### config.mk
export PLATFORM = ihp-sg13g2
export DESIGN_NAME = ctrl_encoder
export DESIGN_NICKNAME = d
export VERILOG_FILES = /design/src/rtl/ctrl_encoder.sv
export SDC_FILE = /design/constraint.sdc
export NUM_CORES = 1
export LEC_CHECK = 0
export BUFFER_PORTS_ARGS = -buffer_cell sg13g2_buf_1
export CAP_MARGIN = 10
export CORE_MARGIN = 20
export CORE_UTILIZATION = 45
export CTS_BUF_LIST = sg13g2_buf_4
export DETAILED_ROUTE_END_ITERATION = 8
export HOLD_SLACK_MARGIN = 0.02
export PLACE_DENSITY = 0.72
export REMOVE_ABC_BUFFERS = 1
export SYNTH_ARGS = -nofsm -noshare
export SYNTH_HDL_FRONTEND = slang
export SYNTH_SLANG_ARGS = --single-unit
### constraint.sdc
create_clock -name clk -period 1.85 [get_ports clk]
set_input_delay 0.4625 -clock clk [delete_from_list [all_inputs] [get_ports clk]]
set_output_delay 0.4625 -clock clk [all_outputs]
set_load 0.005 [all_outputs]
### src/rtl/ctrl_encoder.sv
// Serialises a one-hot-per-line request vector into a stream of 7-bit control words
// {mode, index}, lowest index first, with valid/ready handshakes on both sides.
module ctrl_encoder (
    input  logic        clk,
    input  logic        rst_n,
    input  logic        req_valid,
    output logic        req_ready,
    input  logic [25:0] req_vec,
    input  logic [1:0]  req_mode,
    output logic        code_valid,
    input  logic        code_ready,
    output logic [6:0]  code,
    output logic        done,
    output logic [4:0]  issued_cnt
);

    localparam int unsigned NumLines  = 26;
    // Line 23 is tied high in the decoder and is never encoded.
    localparam logic [25:0] ConstMask = 26'h0800000;

    typedef enum logic [0:0] {StIdle, StIssue} state_e;

    state_e      state_q, state_d;
    logic [25:0] pending_q, pending_d;
    logic [1:0]  mode_q, mode_d;
    logic [6:0]  code_q, code_d;
    logic [4:0]  cnt_q, cnt_d;
    logic        done_q, done_d;

    function automatic logic [4:0] lowest_idx(input logic [25:0] v);
        logic [4:0] idx;
        idx = '0;
        for (int i = NumLines - 1; i >= 0; i--) begin
            if (v[i]) idx = 5'(i);
        end
        return idx;
    endfunction

    always_comb begin
        state_d   = state_q;
        pending_d = pending_q;
        mode_d    = mode_q;
        cnt_d     = cnt_q;
        done_d    = 1'b0;

        unique case (state_q)
            StIdle: begin
                if (req_valid) begin
                    pending_d = req_vec & ~ConstMask;
                    mode_d    = req_mode;
                    cnt_d     = '0;
                    if (pending_d == '0) done_d  = 1'b1;
                    else                 state_d = StIssue;
                end
            end
            StIssue: begin
                if (code_ready) begin
                    pending_d = pending_q & ~(26'(1) << code_q[4:0]);
                    cnt_d     = cnt_q + 5'd1;
                    if (pending_d == '0) begin
                        state_d = StIdle;
                        done_d  = 1'b1;
                    end
                end
            end
            default: state_d = StIdle;
        endcase

        // Next code word is precomputed so the output comes straight from a register.
        code_d = (state_d == StIssue) ? {mode_d, lowest_idx(pending_d)} : '0;
    end

    always_ff @(posedge clk or negedge rst_n) begin
        if (!rst_n) begin
            state_q   <= StIdle;
            pending_q <= '0;
            mode_q    <= '0;
            code_q    <= '0;
            cnt_q     <= '0;
            done_q    <= 1'b0;
        end else begin
            state_q   <= state_d;
            pending_q <= pending_d;
            mode_q    <= mode_d;
            code_q    <= code_d;
            cnt_q     <= cnt_d;
            done_q    <= done_d;
        end
    end

    assign req_ready  = (state_q == StIdle);
    assign code_valid = (state_q == StIssue);
    assign code       = code_q;
    assign done       = done_q;
    assign issued_cnt = cnt_q;

endmodule

# After elaboration in Yosys (flattened, before gate mapping)

Index checks and enable logic that the tools add are counted.

Mux-type cells: 45
Bitwise logic cells: 3
Shift-type cells: 1
$add $sub $neg: 1
Eq/ne operators: 2
Reduce and logical (&&, ||, !) cells: 3

Operator list:

| cell                 | count |
|---|---|
| $mux 5               | 28 |
| $logic_not 26->1     | 2 |
| $mux 26              | 2 |
| $pmux 26 s2          | 1 |
| $and 26x26->26       | 1 |
| $not 26->26          | 1 |
| $shl 1x5->26 const A | 1 |
| $pmux 5 s2           | 1 |
| $mux 1               | 8 |
| $mux 7               | 1 |
| $add 5x1->5 const B  | 1 |
| $mux 2               | 2 |
| $ne 2x2->1 const B   | 2 |
| $pmux 1 s2           | 2 |
| $reduce_and 2->1     | 1 |
| $not 1->1            | 1 |

Output and inout bits: 15
Input bits: 32
Bits in registers: 42

# Depth between registers and ports, before layout

Gate-level depths: netlist (run 1).

Depth after elaboration: 32
Mapped depth: 10
Mapped depth without buffers: 8

# Worst setup path after synthesis (run 1)

No wires, ideal clock.

Kind: in2reg
From: input req_valid
To: register code_q[4] (netlist: code[4])
Data required time: 1.730 ns
Arrival time: 1.510 ns
Path slack: 0.220 ns
Setup time: 0.120 ns
Cell stages on the path: 8
Cells stage by stage: nor2b_1 buf_2 mux2_1 a22oi_1 and4_1 nand4_1 a21oi_1 and4_1

Longest elaborated chain between the ends: 29
Elaborated cells on any way between the ends: 31

RTL lines:

| item                   | RTL line | source |
|---|---|---|
| start: declaration     | 6        | `input logic req_valid,` |
| $mux 26                | 48       | `if (req_valid) begin` |
| $pmux 26 s2            | 46       | `unique case (state_q)` |
| $mux 5 (26 in a row)   | 34       | `if (v[i]) idx = 5'(i);` |
| $mux 7 (*)             | 70       | `code_d = (state_d == StIssue) ? {mode_d, lowest_idx(pending_d)} : '0;` |
| net code_d[4]          | 26       | `logic [6:0] code_q, code_d;` |
| end signal: assignment | 85       | `code_q <= code_d;` |
| end: declaration       | 26       |  |

The timed path passes the listed nets; every way through them passes the cells marked *.
A chain may end at the register's enable or synchronous reset.

# Final worst setup path (run 1)

From: register code_q[4] (netlist: code[4])
To: register code_q[4] (netlist: code[4])

Longest elaborated chain between the ends: 32
Elaborated cells on any way between the ends: 36

RTL lines:

| item                 | RTL line | source |
|---|---|---|
| $shl 1x5->26 (*)     | 58       | `pending_d = pending_q & ~(26'(1) << code_q[4:0]);` |
| $not 26->26 (*)      | 58       |  |
| $and 26x26->26 (*)   | 58       |  |
| $mux 26              | 57       | `if (code_ready) begin` |
| $pmux 26 s2          | 46       |  |
| $mux 5 (26 in a row) | 34       |  |
| $mux 7 (*)           | 70       |  |
| net code_d[4]        | 26       |  |

Marked as above.

==> results.toml, run 1 <==
[detailed_routing]
post_drt_wl_per_cell_um = 27.5
avgViaCountPerCell = 6.45
dr.pass1.iters = 4
drt_iter0_drc = 174
ant_nets = 0
vias = 2915
wirelength_um = 12400
drcViolationCount = 0

[placed_design]
dpl.hpwl_um = 10300
dp_slack_ns = 0.00461
io_buffer_count = 45
place.gp.congestion = 0.500

[min_path]
hold_end = "mode_q[0]"
whs_path_depth = 1
min-delay-start = "mode_q[0]"
min_path_type = "register to register"

[final_layout]
drive_gt1_share_pct = 7.52
nFillCells = 646
area_growth_pct = 13.5
diodes = 0
nNetsFinal = 480

[pwr]
switching_share_pct = 33.6
comb_power_share_pct = 41.2
p_leak_nw = 339
p_seq_share_pct = 48.0
powerDensity_nw_per_um2 = 629
p_switching_w = 0.00126
peakVddDrop_mv = 5.24
pwr-share-clk_pct = 10.8
p_int_w = 0.00249

[setup_path]
worstSetupEndpointType = "register"
rr_startpoint = "code[4]"
r2r.worst_path.cells = 7
reg2reg_slack_ns = 0.16
critPathRequiredTime_ns = 1.96
timing.rr.end = "code[4]"
critPathKind = "register to register"
crit_arrival_ns = 1.81
startpoint_type = "register"
path_max_fanout = 7

[logic_synthesis]
yosysWarnings = 1
synth_area_leader_cell = "dfrbpq_1"
synthCells = 350
synth.avg_cell_area_um2 = 15.0
synth_area_leaders = "dfrbpq_1, mux2_1, o21ai_1"
netlist-cell-type-count = 35
synth.cell_area_um2 = 5250
ys_seq_area_share_pct = 39.2
synth_top_area_share_pct = 39.2
synth_seq_cells = 42

[cts]
ctsResizeCount = 0
cts_buffer_depth = 2
cts_setup_buffers = 0
cts_tree = "done"
clk_pin_slew_ns = 0.05
cts_sinks = 42
holdBufCountCts = 0
cts_inserted_buffers = 9
cts_max_level = 3
root_buffer = "buf_4"
clock_latency_ns = 0.24

[timing]
rsz0062_at_grt = "false"
max_freq_mhz = 590
setup_ws_ns = 0.156
slew_violations = 0
min_period_ns = 1.69
drv_fanout = 0
setup-violations-final = 0
fin_hold_ws_ns = 0.327
slew_headroom_pct = 87.8
final.period_utilization_pct = 91.6
worstMarginPinSlew_ns = 0.305
finalClockSkew_ns = 0.00755
hold_viol = 0

[die]
die_w_um = 148
row_count = 27
io_pins = 47
tap_cells = 0
start_util_pct = 47.9
die_area_um2 = 21900
dieHeight_um = 148
core_area_um2 = 11000

[grt]
grt_use_total_pct = 7.90
grt_max_degree = 9
grt_pass1_vias = 2985
grt_overflow_total = 0
grt_first_pass_wirelength_um = 19300
antenna_found_initial = 0

[flow_run]
cap_violations = 0

[run_status]
outcome = "completed"
## power by group through the flow
stage	logic (W)	clock network (W)	registers, W
after detailed placement	0.00152	0	0.00182
after global routing	0.00171	0.000446	0.00183
final	0.00155	0.000406	0.00180
after global placement	0.00149	0	0.00181
after floorplan	0.000962	0	0.00181
after CTS	0.00153	0.000414	0.00180
## cell families after synthesis
group	share of synthesized area [%]
AND/OR/NAND/NOR	33.9
XOR/XNOR	0.829
multiplexers	5.53
flip-flops	39.2
buffers and inverters	8.22
AO/OA/AOI/OAI	12.4
## how the worst max path moves through the flow
| stage | start | end | slack, ns | cells past startpoint |
|---|---|---|---|---|
| after global routing | code[4] | code[0] | 0.05 | 9 |
| after detailed placement | req_valid | code[4] | 0.005 | 9 |
| final | code[4] | code[4] | 0.16 | 7 |
| after global placement | req_valid | code[0] | -0.006 | 9 |
| after floorplan | req_valid | code[4] | -0.33 | 7 |
| after CTS | code[4] | code[0] | 0.17 | 9 |
## through the flow
step | std cells | power (W) | setup TNS [ns] | utilization (%) | instance area (um^2)
4_1_cts | 452 | 0.00375 | 0 | 54.3 | 5960
2_1_floorplan | 330 | 0.00277 | -1.05 | - | 4960
6_report | 452 | 0.00375 | 0 | 54.3 | 5960
3_3_place_gp | 437 | 0.00329 | -0.00566 | 52.9 | 5800
5_1_grt | 452 | 0.00398 | 0 | 54.3 | 5960
3_5_place_dp | 437 | 0.00334 | 0 | 52.9 | 5800
## state kept, by name (all words and copies together), names as in the netlist
| signal | count |
|---|---|
| mode_q | 2 |
| pending_q | 26 |
| code_valid | 1 |
| code | 7 |
| done | 1 |
| issued_cnt | 5 |
## layer usage
| layer | vias to the layer above | track usage, % | part of all wire, % | wire (um) |
|---|---|---|---|---|
| Metal1 | 1483 | - | - | - |
| Metal2 | 1325 | 19.5 | 50 | 6250 |
| Metal3 | 107 | 12.7 | 45 | 5630 |
| Metal4 | 0 | 0.234 | 4.5 | 564 |
| Metal5 | - | 0 | 0 | 0 |
## cell type report
| class | count | area (um^2) | area share, % |
|---|---|---|---|
| Multi-Input combinational cell | 262 | 2760 | 46.3 |
| Timing Repair Buffer | 107 | 836 | 14.0 |
| Sequential cell | 42 | 2060 | 34.5 |
| Clock inverter | 6 | 32.7 | 0.548 |
| Clock buffer | 9 | 131 | 2.19 |
| Inverter | 26 | 143 | 2.40 |
## critical path, stage by stage (launching register included)
cell and delay, ns:
dfrbpq_1 0.24, nand3b_1 0.32, or3_1 0.24, a22oi_1 0.13
and4_1 0.21, nand4_1 0.14, a21oi_1 0.12, and4_1 0.18
## cells in the final DEF (no fill, tap or decap), types with 7 or more instances in the layout
master,instances
nand3_1,8
a22oi_1,9
buf_1,96
mux2_1,16
nand4_1,8
inv_1,31
nor3_1,14
nor2_1,18
and2_1,22
nor4_1,21
or4_1,7
o21ai_1,32
or2_1,13
nand2b_1,9
buf_4,11
buf_2,7
a21oi_1,12
nand2_1,27
dfrbpq_1,42
## cell usage after synthesis
master    instances
buf_1             2
buf_2             6
and3_1            2
mux2_1           16
nor4_2            3
nand4_1           8
inv_1            25
buf_4             7
nor2_1           18
or4_1             7
nand2b_1          9
nand2_1          27
nor3_2            1
and2_1           22
nand2b_2          4
a21oi_2           2
nand3_1           8
dfrbpq_1         42
a21o_1            3
and4_1            4
a21oi_1          12
buf_8             5
or3_1             6
nand2_2           3
xor2_1            2
or2_1            13
nand3b_1          6
xnor2_1           1
o21ai_1          32
a221oi_1          6
a22oi_1           9
nor2b_1           3
inv_2             1
nor3_1           14
nor4_1           21
(Power assumes the default switching activity.)
==> run 2, diff against run 1 <==
--- a/config.mk
+++ b/config.mk
@@ -9,7 +9,7 @@
 export CAP_MARGIN = 10
 export CORE_MARGIN = 20
 export CORE_UTILIZATION = 45
-export CTS_BUF_LIST = sg13g2_buf_4
+export CTS_BUF_LIST = sg13g2_buf_16
 export DETAILED_ROUTE_END_ITERATION = 8
 export HOLD_SLACK_MARGIN = 0.02
 export PLACE_DENSITY = 0.72
==> run 2 against run 1 <==
  * Combinational power about the same
  * Sequential share of layout area down 1.5 points
  * Non-clock buffer count unchanged
  * Sequential power about the same
  * Critical path depth up 2
  * Count of clock-buffer cells in the layout unchanged
  * First-iteration DRC count up 40%
==> results.toml, run 2 (synthesized netlist as in run 1, its figures left out) <==
[run_status]
outcome = "completed"

[grt]
antenna_found_initial = 0
grt_overflow_total = 0
grt_first_pass_wirelength_um = 19400
grt_pass1_vias = 2995
grt_use_total_pct = 7.96
grt_max_degree = 9

[final_layout]
utilization_pct = 56.9
largest_reg_flops = 26
nNetsFinal = 480
drive_gt1_share_pct = 7.52
regMostFlops = "pending_q"
fin_area_um2 = 6240
diodes = 0
area_growth_pct = 18.8
final_common_cell = "buf_1"
nFillCells = 616
final_cell_mix = "buf_1, dfrbpq_1, o21ai_1, inv_1, nand2_1"
final_cells = 452

[detailed_routing]
drt_iter0_drc = 243
dr.pass1.iters = 4
drcViolationCount = 0
vias = 2945
ant_nets = 0
avgViaCountPerCell = 6.52
wirelength_um = 12600
post_drt_wl_per_cell_um = 27.8

[cts]
holdBufCountCts = 0
clock_latency_ns = 0.16
cts_buffer_depth = 2
cts_sinks = 42
root_buffer = "buf_16"
ctsResizeCount = 0
cts_setup_buffers = 0
clk_pin_slew_ns = 0.02
cts_max_level = 3
cts_inserted_buffers = 9
cts_tree = "done"

[pwr]
p_int_w = 0.00303
comb_power_share_pct = 35.4
pwr-share-clk_pct = 23.2
p_seq_share_pct = 41.3
p_leak_nw = 332
p_switching_w = 0.00135
powerDensity_nw_per_um2 = 701
switching_share_pct = 30.9
peakVddDrop_mv = 5.15

[timing]
slew_headroom_pct = 86.8
drv_fanout = 0
min_period_ns = 1.71
final.period_utilization_pct = 92.3
rsz0062_at_grt = "false"
hold_viol = 0
finalClockSkew_ns = 0.00147
slew_violations = 0
worstMarginPinSlew_ns = 0.332
setup-violations-final = 0
max_freq_mhz = 586

[setup_path]
worstSetupEndpointType = "register"
startpoint_type = "input pin"
critPathKind = "input pin to register"
path_max_fanout = 8
crit_arrival_ns = 1.73
critPathLaunch = "code_ready"
r2r.worst_path.cells = 7
timing.rr.end = "code[4]"
reg2reg_slack_ns = 0.16
critPathRequiredTime_ns = 1.88
rr_startpoint = "code[4]"
crit_end = "code[1]"

[placed_design]
io_buffer_count = 45
dp_cells = 437
dpl.hpwl_um = 10300
place_area_um2 = 5800
place.gp.congestion = 0.500

[die]
dieHeight_um = 148
io_pins = 47
die_area_um2 = 21900
start_util_pct = 47.9
die_w_um = 148
core_area_um2 = 11000
row_count = 27
tap_cells = 0

[min_path]
min_path_type = "register to register"
min-delay-start = "mode_q[0]"

[flow_run]
cap_violations = 0
[run 2: power groups by stage]
stage                     registers [W]  logic [W]  clock network [W]
final                           0.00181    0.00155            0.00102
after global routing            0.00184    0.00171            0.00106
after CTS                       0.00181    0.00154            0.00103
after detailed placement        0.00182    0.00152                  0
after global placement          0.00181    0.00149                  0
after floorplan                 0.00181   0.000962                  0
[run 2: worst min path at each step]
stage,cells after the start,end
floorplan,1,mode_q[1]
global placement,1,mode_q[1]
detailed placement,1,mode_q[0]
CTS,1,mode_q[0]
global route,1,mode_q[0]
finish,1,mode_q[0]
[run 2: worst max-delay path, cell delays in order]
cell and delay (ns):
buf_1 0.11, nand2_2 0.14, buf_1 0.11, or4_1 0.20, a22oi_1 0.17, nand3b_1 0.12, a221oi_1 0.21, nor4_1 0.10
nor4_2 0.11
[run 2: area by class of cell]
cell class	instances	area, um^2	share of cell area, %
Clock buffer	9	408	6.54
Clock inverter	6	32.7	0.523
Inverter	26	143	2.30
Multi-Input combinational cell	262	2760	44.3
Sequential cell	42	2060	33.0
Timing Repair Buffer	107	836	13.4
[run 2: stage by stage]
step	TNS, ns	power, W	hold WS (ns)	setup WS [ns]
floorplan	-1.05	0.00277	0.299	-0.330
global placement	-0.00566	0.00329	0.310	-0.00566
detailed placement	0	0.00334	0.314	0.00461
CTS	0	0.00437	0.326	0.165
global route	0	0.00461	0.342	0.0111
finish	0	0.00438	0.320	0.142
[run 2: layer usage]
layer	global-route usage (%)	vias to the layer above	part of all wire, %	wire length [um]
Metal1	-	1481	-	-
Metal2	19.8	1354	50	6290
Metal3	12.7	106	44	5530
Metal4	0.319	4	5.3	672
Metal5	0	-	0.61	77
==> run 3, diff against run 2 <==
--- a/config.mk
+++ b/config.mk
@@ -5,14 +5,16 @@
 export SDC_FILE = /design/constraint.sdc
 export NUM_CORES = 1
 export LEC_CHECK = 0
+export ABC_AREA = 1
 export BUFFER_PORTS_ARGS = -buffer_cell sg13g2_buf_1
 export CAP_MARGIN = 10
 export CORE_MARGIN = 20
 export CORE_UTILIZATION = 45
 export CTS_BUF_LIST = sg13g2_buf_16
+export CTS_CLUSTER_DIAMETER = 60
 export DETAILED_ROUTE_END_ITERATION = 8
 export HOLD_SLACK_MARGIN = 0.02
-export PLACE_DENSITY = 0.72
+export PLACE_DENSITY = 0.73
 export REMOVE_ABC_BUFFERS = 1
 export SYNTH_ARGS = -nofsm -noshare
 export SYNTH_HDL_FRONTEND = slang
==> run 3 against run 2 <==
  * The flow now finishes with violations (negative setup slack)
  * Synthesized cell count fell by 1.4%
  * Combinational power fell by 62%
  * Register-to-register slack got worse by 0.15 ns
  * Critical path depth rose by 6
  * Sequential share of layout area barely moved
  * Design area rose by 0.17%
  * Cell count rose by 9.5%
  * Sequential power fell by 20%
==> results.toml, run 3 <==
[run_status]
outcome = "complete, but fails checks"
failed_checks = "negative setup slack"

[grt]
antenna_found_initial = 0
grt_first_pass_wirelength_um = 16900
top_usage_layer = "Metal2"
grt_pass1_vias = 2750
grt_max_degree = 9
grtUsagemetal4_pct = 0.258
grtUsagemetal3_pct = 11.9
grt_use_total_pct = 7.64
use_metal2_pct = 19.4
grt_overflow_total = 0

[cts]
cts_inserted_buffers = 9
cts_max_level = 3
clk_pin_slew_ns = 0.02
clock_latency_ns = 0.16
cts_tree = "done"
cts_buffer_depth = 2
cts_sinks = 42
root_buffer = "buf_16"

[setup_path]
critPathLaunch = "code[1]"
reg2reg_slack_ns = 0.01
path_max_fanout = 7
cpMostUsedCell = "buf_1"
critPathSlowestCell = "dfrbpq_2"
r2r.worst_path.cells = 29
startpoint_type = "register"
cp_top_family = "buffers and inverters"
crit_buf_inv = 15
timing.rr.end = "code[0]"
rr_startpoint = "code_valid"
critPathRequiredTime_ns = 1.39
cp_cell_sequence = "buf_1 -> buf_1 -> buf_1 -> buf_1 -> buf_1 -> buf_1 -> buf_1 -> buf_1 -> buf_1 -> buf_1 -> buf_1 -> buf_1 -> buf_1 -> buf_1 -> buf_2"
critPathKind = "register to output port"
critPathMaxStageDelay_ns = 0.24
worstSetupEndpointType = "output port"
crit_arrival_ns = 1.46

[timing]
final.period_utilization_pct = 104
min_period_ns = 1.92
tns_ns = -0.0945
slew_violations = 0
worstMarginPinSlew_ns = 0.242
setup-violations-final = 2
rsz0062_at_grt = "true"
setup_ws_ns = -0.0723
finalClockSkew_ns = 0.00195
slew_headroom_pct = 90.3
hold_viol = 0
drv_fanout = 0
fin_hold_ws_ns = 0.288
max_freq_mhz = 520

[placed_design]
place.gp.congestion = 0.489
place_area_um2 = 5480
dpl.hpwl_um = 8980
dp_slack_ns = -0.292
io_buffer_count = 45

[die]
tap_cells = 0
die_w_um = 142
io_pins = 47
start_util_pct = 46.8
core_area_um2 = 10000
row_count = 26
dieHeight_um = 142
die_area_um2 = 20200

[min_path]
min-delay-start = "issued_cnt[4]"
hold_end = "issued_cnt[4]"
whs_path_depth = 1
min_path_type = "register to register"

[final_layout]
area_growth_pct = 33.5
fin_area_um2 = 6250
utilization_pct = 62.5
final_common_cell = "buf_1"
final_cell_mix = "buf_1, inv_1, dfrbpq_1, nor2_1, nand2_2"
largest_reg_flops = 26
drive_gt1_share_pct = 16.0
diodes = 0
regMostFlops = "pending_q"
nNetsFinal = 523

[logic_synthesis]
ys_seq_area_share_pct = 43.9
synth_seq_cells = 42
synth_area_leader_cell = "dfrbpq_1"
netlist-cell-type-count = 30
synth_top_area_share_pct = 43.9
synth.avg_cell_area_um2 = 13.6
synth.cell_area_um2 = 4680
synth_area_leaders = "dfrbpq_1, inv_1, nor2_1"
yosysWarnings = 1
synth_most_common_cell = "inv_1"
synthFlopType = "dfrbpq_1"
synthCells = 345
synth_common_cells = "inv_1, dfrbpq_1, nor2_1, nand2_1, nand2_2"

[detailed_routing]
ant_nets = 0
post_drt_wl_per_cell_um = 22.7
vias = 2869
avgViaCountPerCell = 5.80
drcViolationCount = 0
wirelength_um = 11300
drt_iter0_drc = 178
dr.pass1.iters = 4

[pwr]
p_switching_w = 0.000699
comb_power_share_pct = 19.2
peakVddDrop_mv = 5.61
powerDensity_nw_per_um2 = 486
pwr-share-clk_pct = 33.4
p_leak_nw = 275
switching_share_pct = 23.0
p_int_w = 0.00234
p_seq_share_pct = 47.4

[flow_run]
cap_violations = 0
==> run 3: repair_timing <==
| item | CTS | global route |
|---|---|---|
| pin swaps | 5 | 12 |
| setup buffers | 5 | 23 |
| resized for setup | 8 | 17 |
| hold buffers | 0 | 0 |
| setup endpoints to repair | 1 | 5 |
| gates cloned | 0 | 0 |
==> run 3: logic make-up (layout without fill, tap and decap cells) <==
kind of cell	count (synthesis)	after routing	share of synthesized area (%)
buf+inv	74	224	9.69
simple gates	166	166	31.9
flops	42	42	43.9
mux	2	2	0.775
compound gates	61	61	13.7
==> run 3: power groups by stage <==
stage / combinational (W) / sequential, W / clock [W]
after CTS: 0.000496 / 0.00144 / 0.00103
after global routing: 0.000649 / 0.00145 / 0.00107
after global placement: 0.000480 / 0.00144 / 0
final: 0.000584 / 0.00144 / 0.00102
after detailed placement: 0.000487 / 0.00144 / 0
after floorplan: 0.000290 / 0.00143 / 0
==> run 3: final cells by class <==
cell class,count,area [um^2]
fillers,531,3750
multi-input cells,229,2230
flip-flops and latches,42,2060
repair buffers,144,1130
clock buffers,9,408
inverters,65,388
clock inverters,6,32.7
==> run 3: through the flow <==
stage / instances / total power, W
finish: 495 / 0.00304
global placement: 452 / 0.00192
CTS: 472 / 0.00297
floorplan: 336 / 0.00172
global route: 495 / 0.00317
detailed placement: 452 / 0.00193
==> run 3: worst max path at each step <==
stage          slack, ns      end  depth (start not counted)
2_1_floorplan      -0.75  code[0]                         29
3_3_place_gp       -0.26  code[0]                         27
3_5_place_dp       -0.29  code[0]                         27
4_1_cts           0.0005  code[0]                         30
5_1_grt            -0.17  code[1]                         15
6_report           -0.07  code[1]                         15
==> run 3: worst register-to-register path: cells and delay by family (launching register included) <==
kind	cells	stage delay [ns]
simple gates	28	1.35
flops	1	0.28
compound gates	1	0.06
==> run 3: metal layers <==
layer,vias to the layer above,wire length (um),share of wire (%)
Metal1,1460,-,-
Metal2,1277,5620,50
Metal3,130,4800,43
Metal4,2,808,7.2
Metal5,-,21,0.19
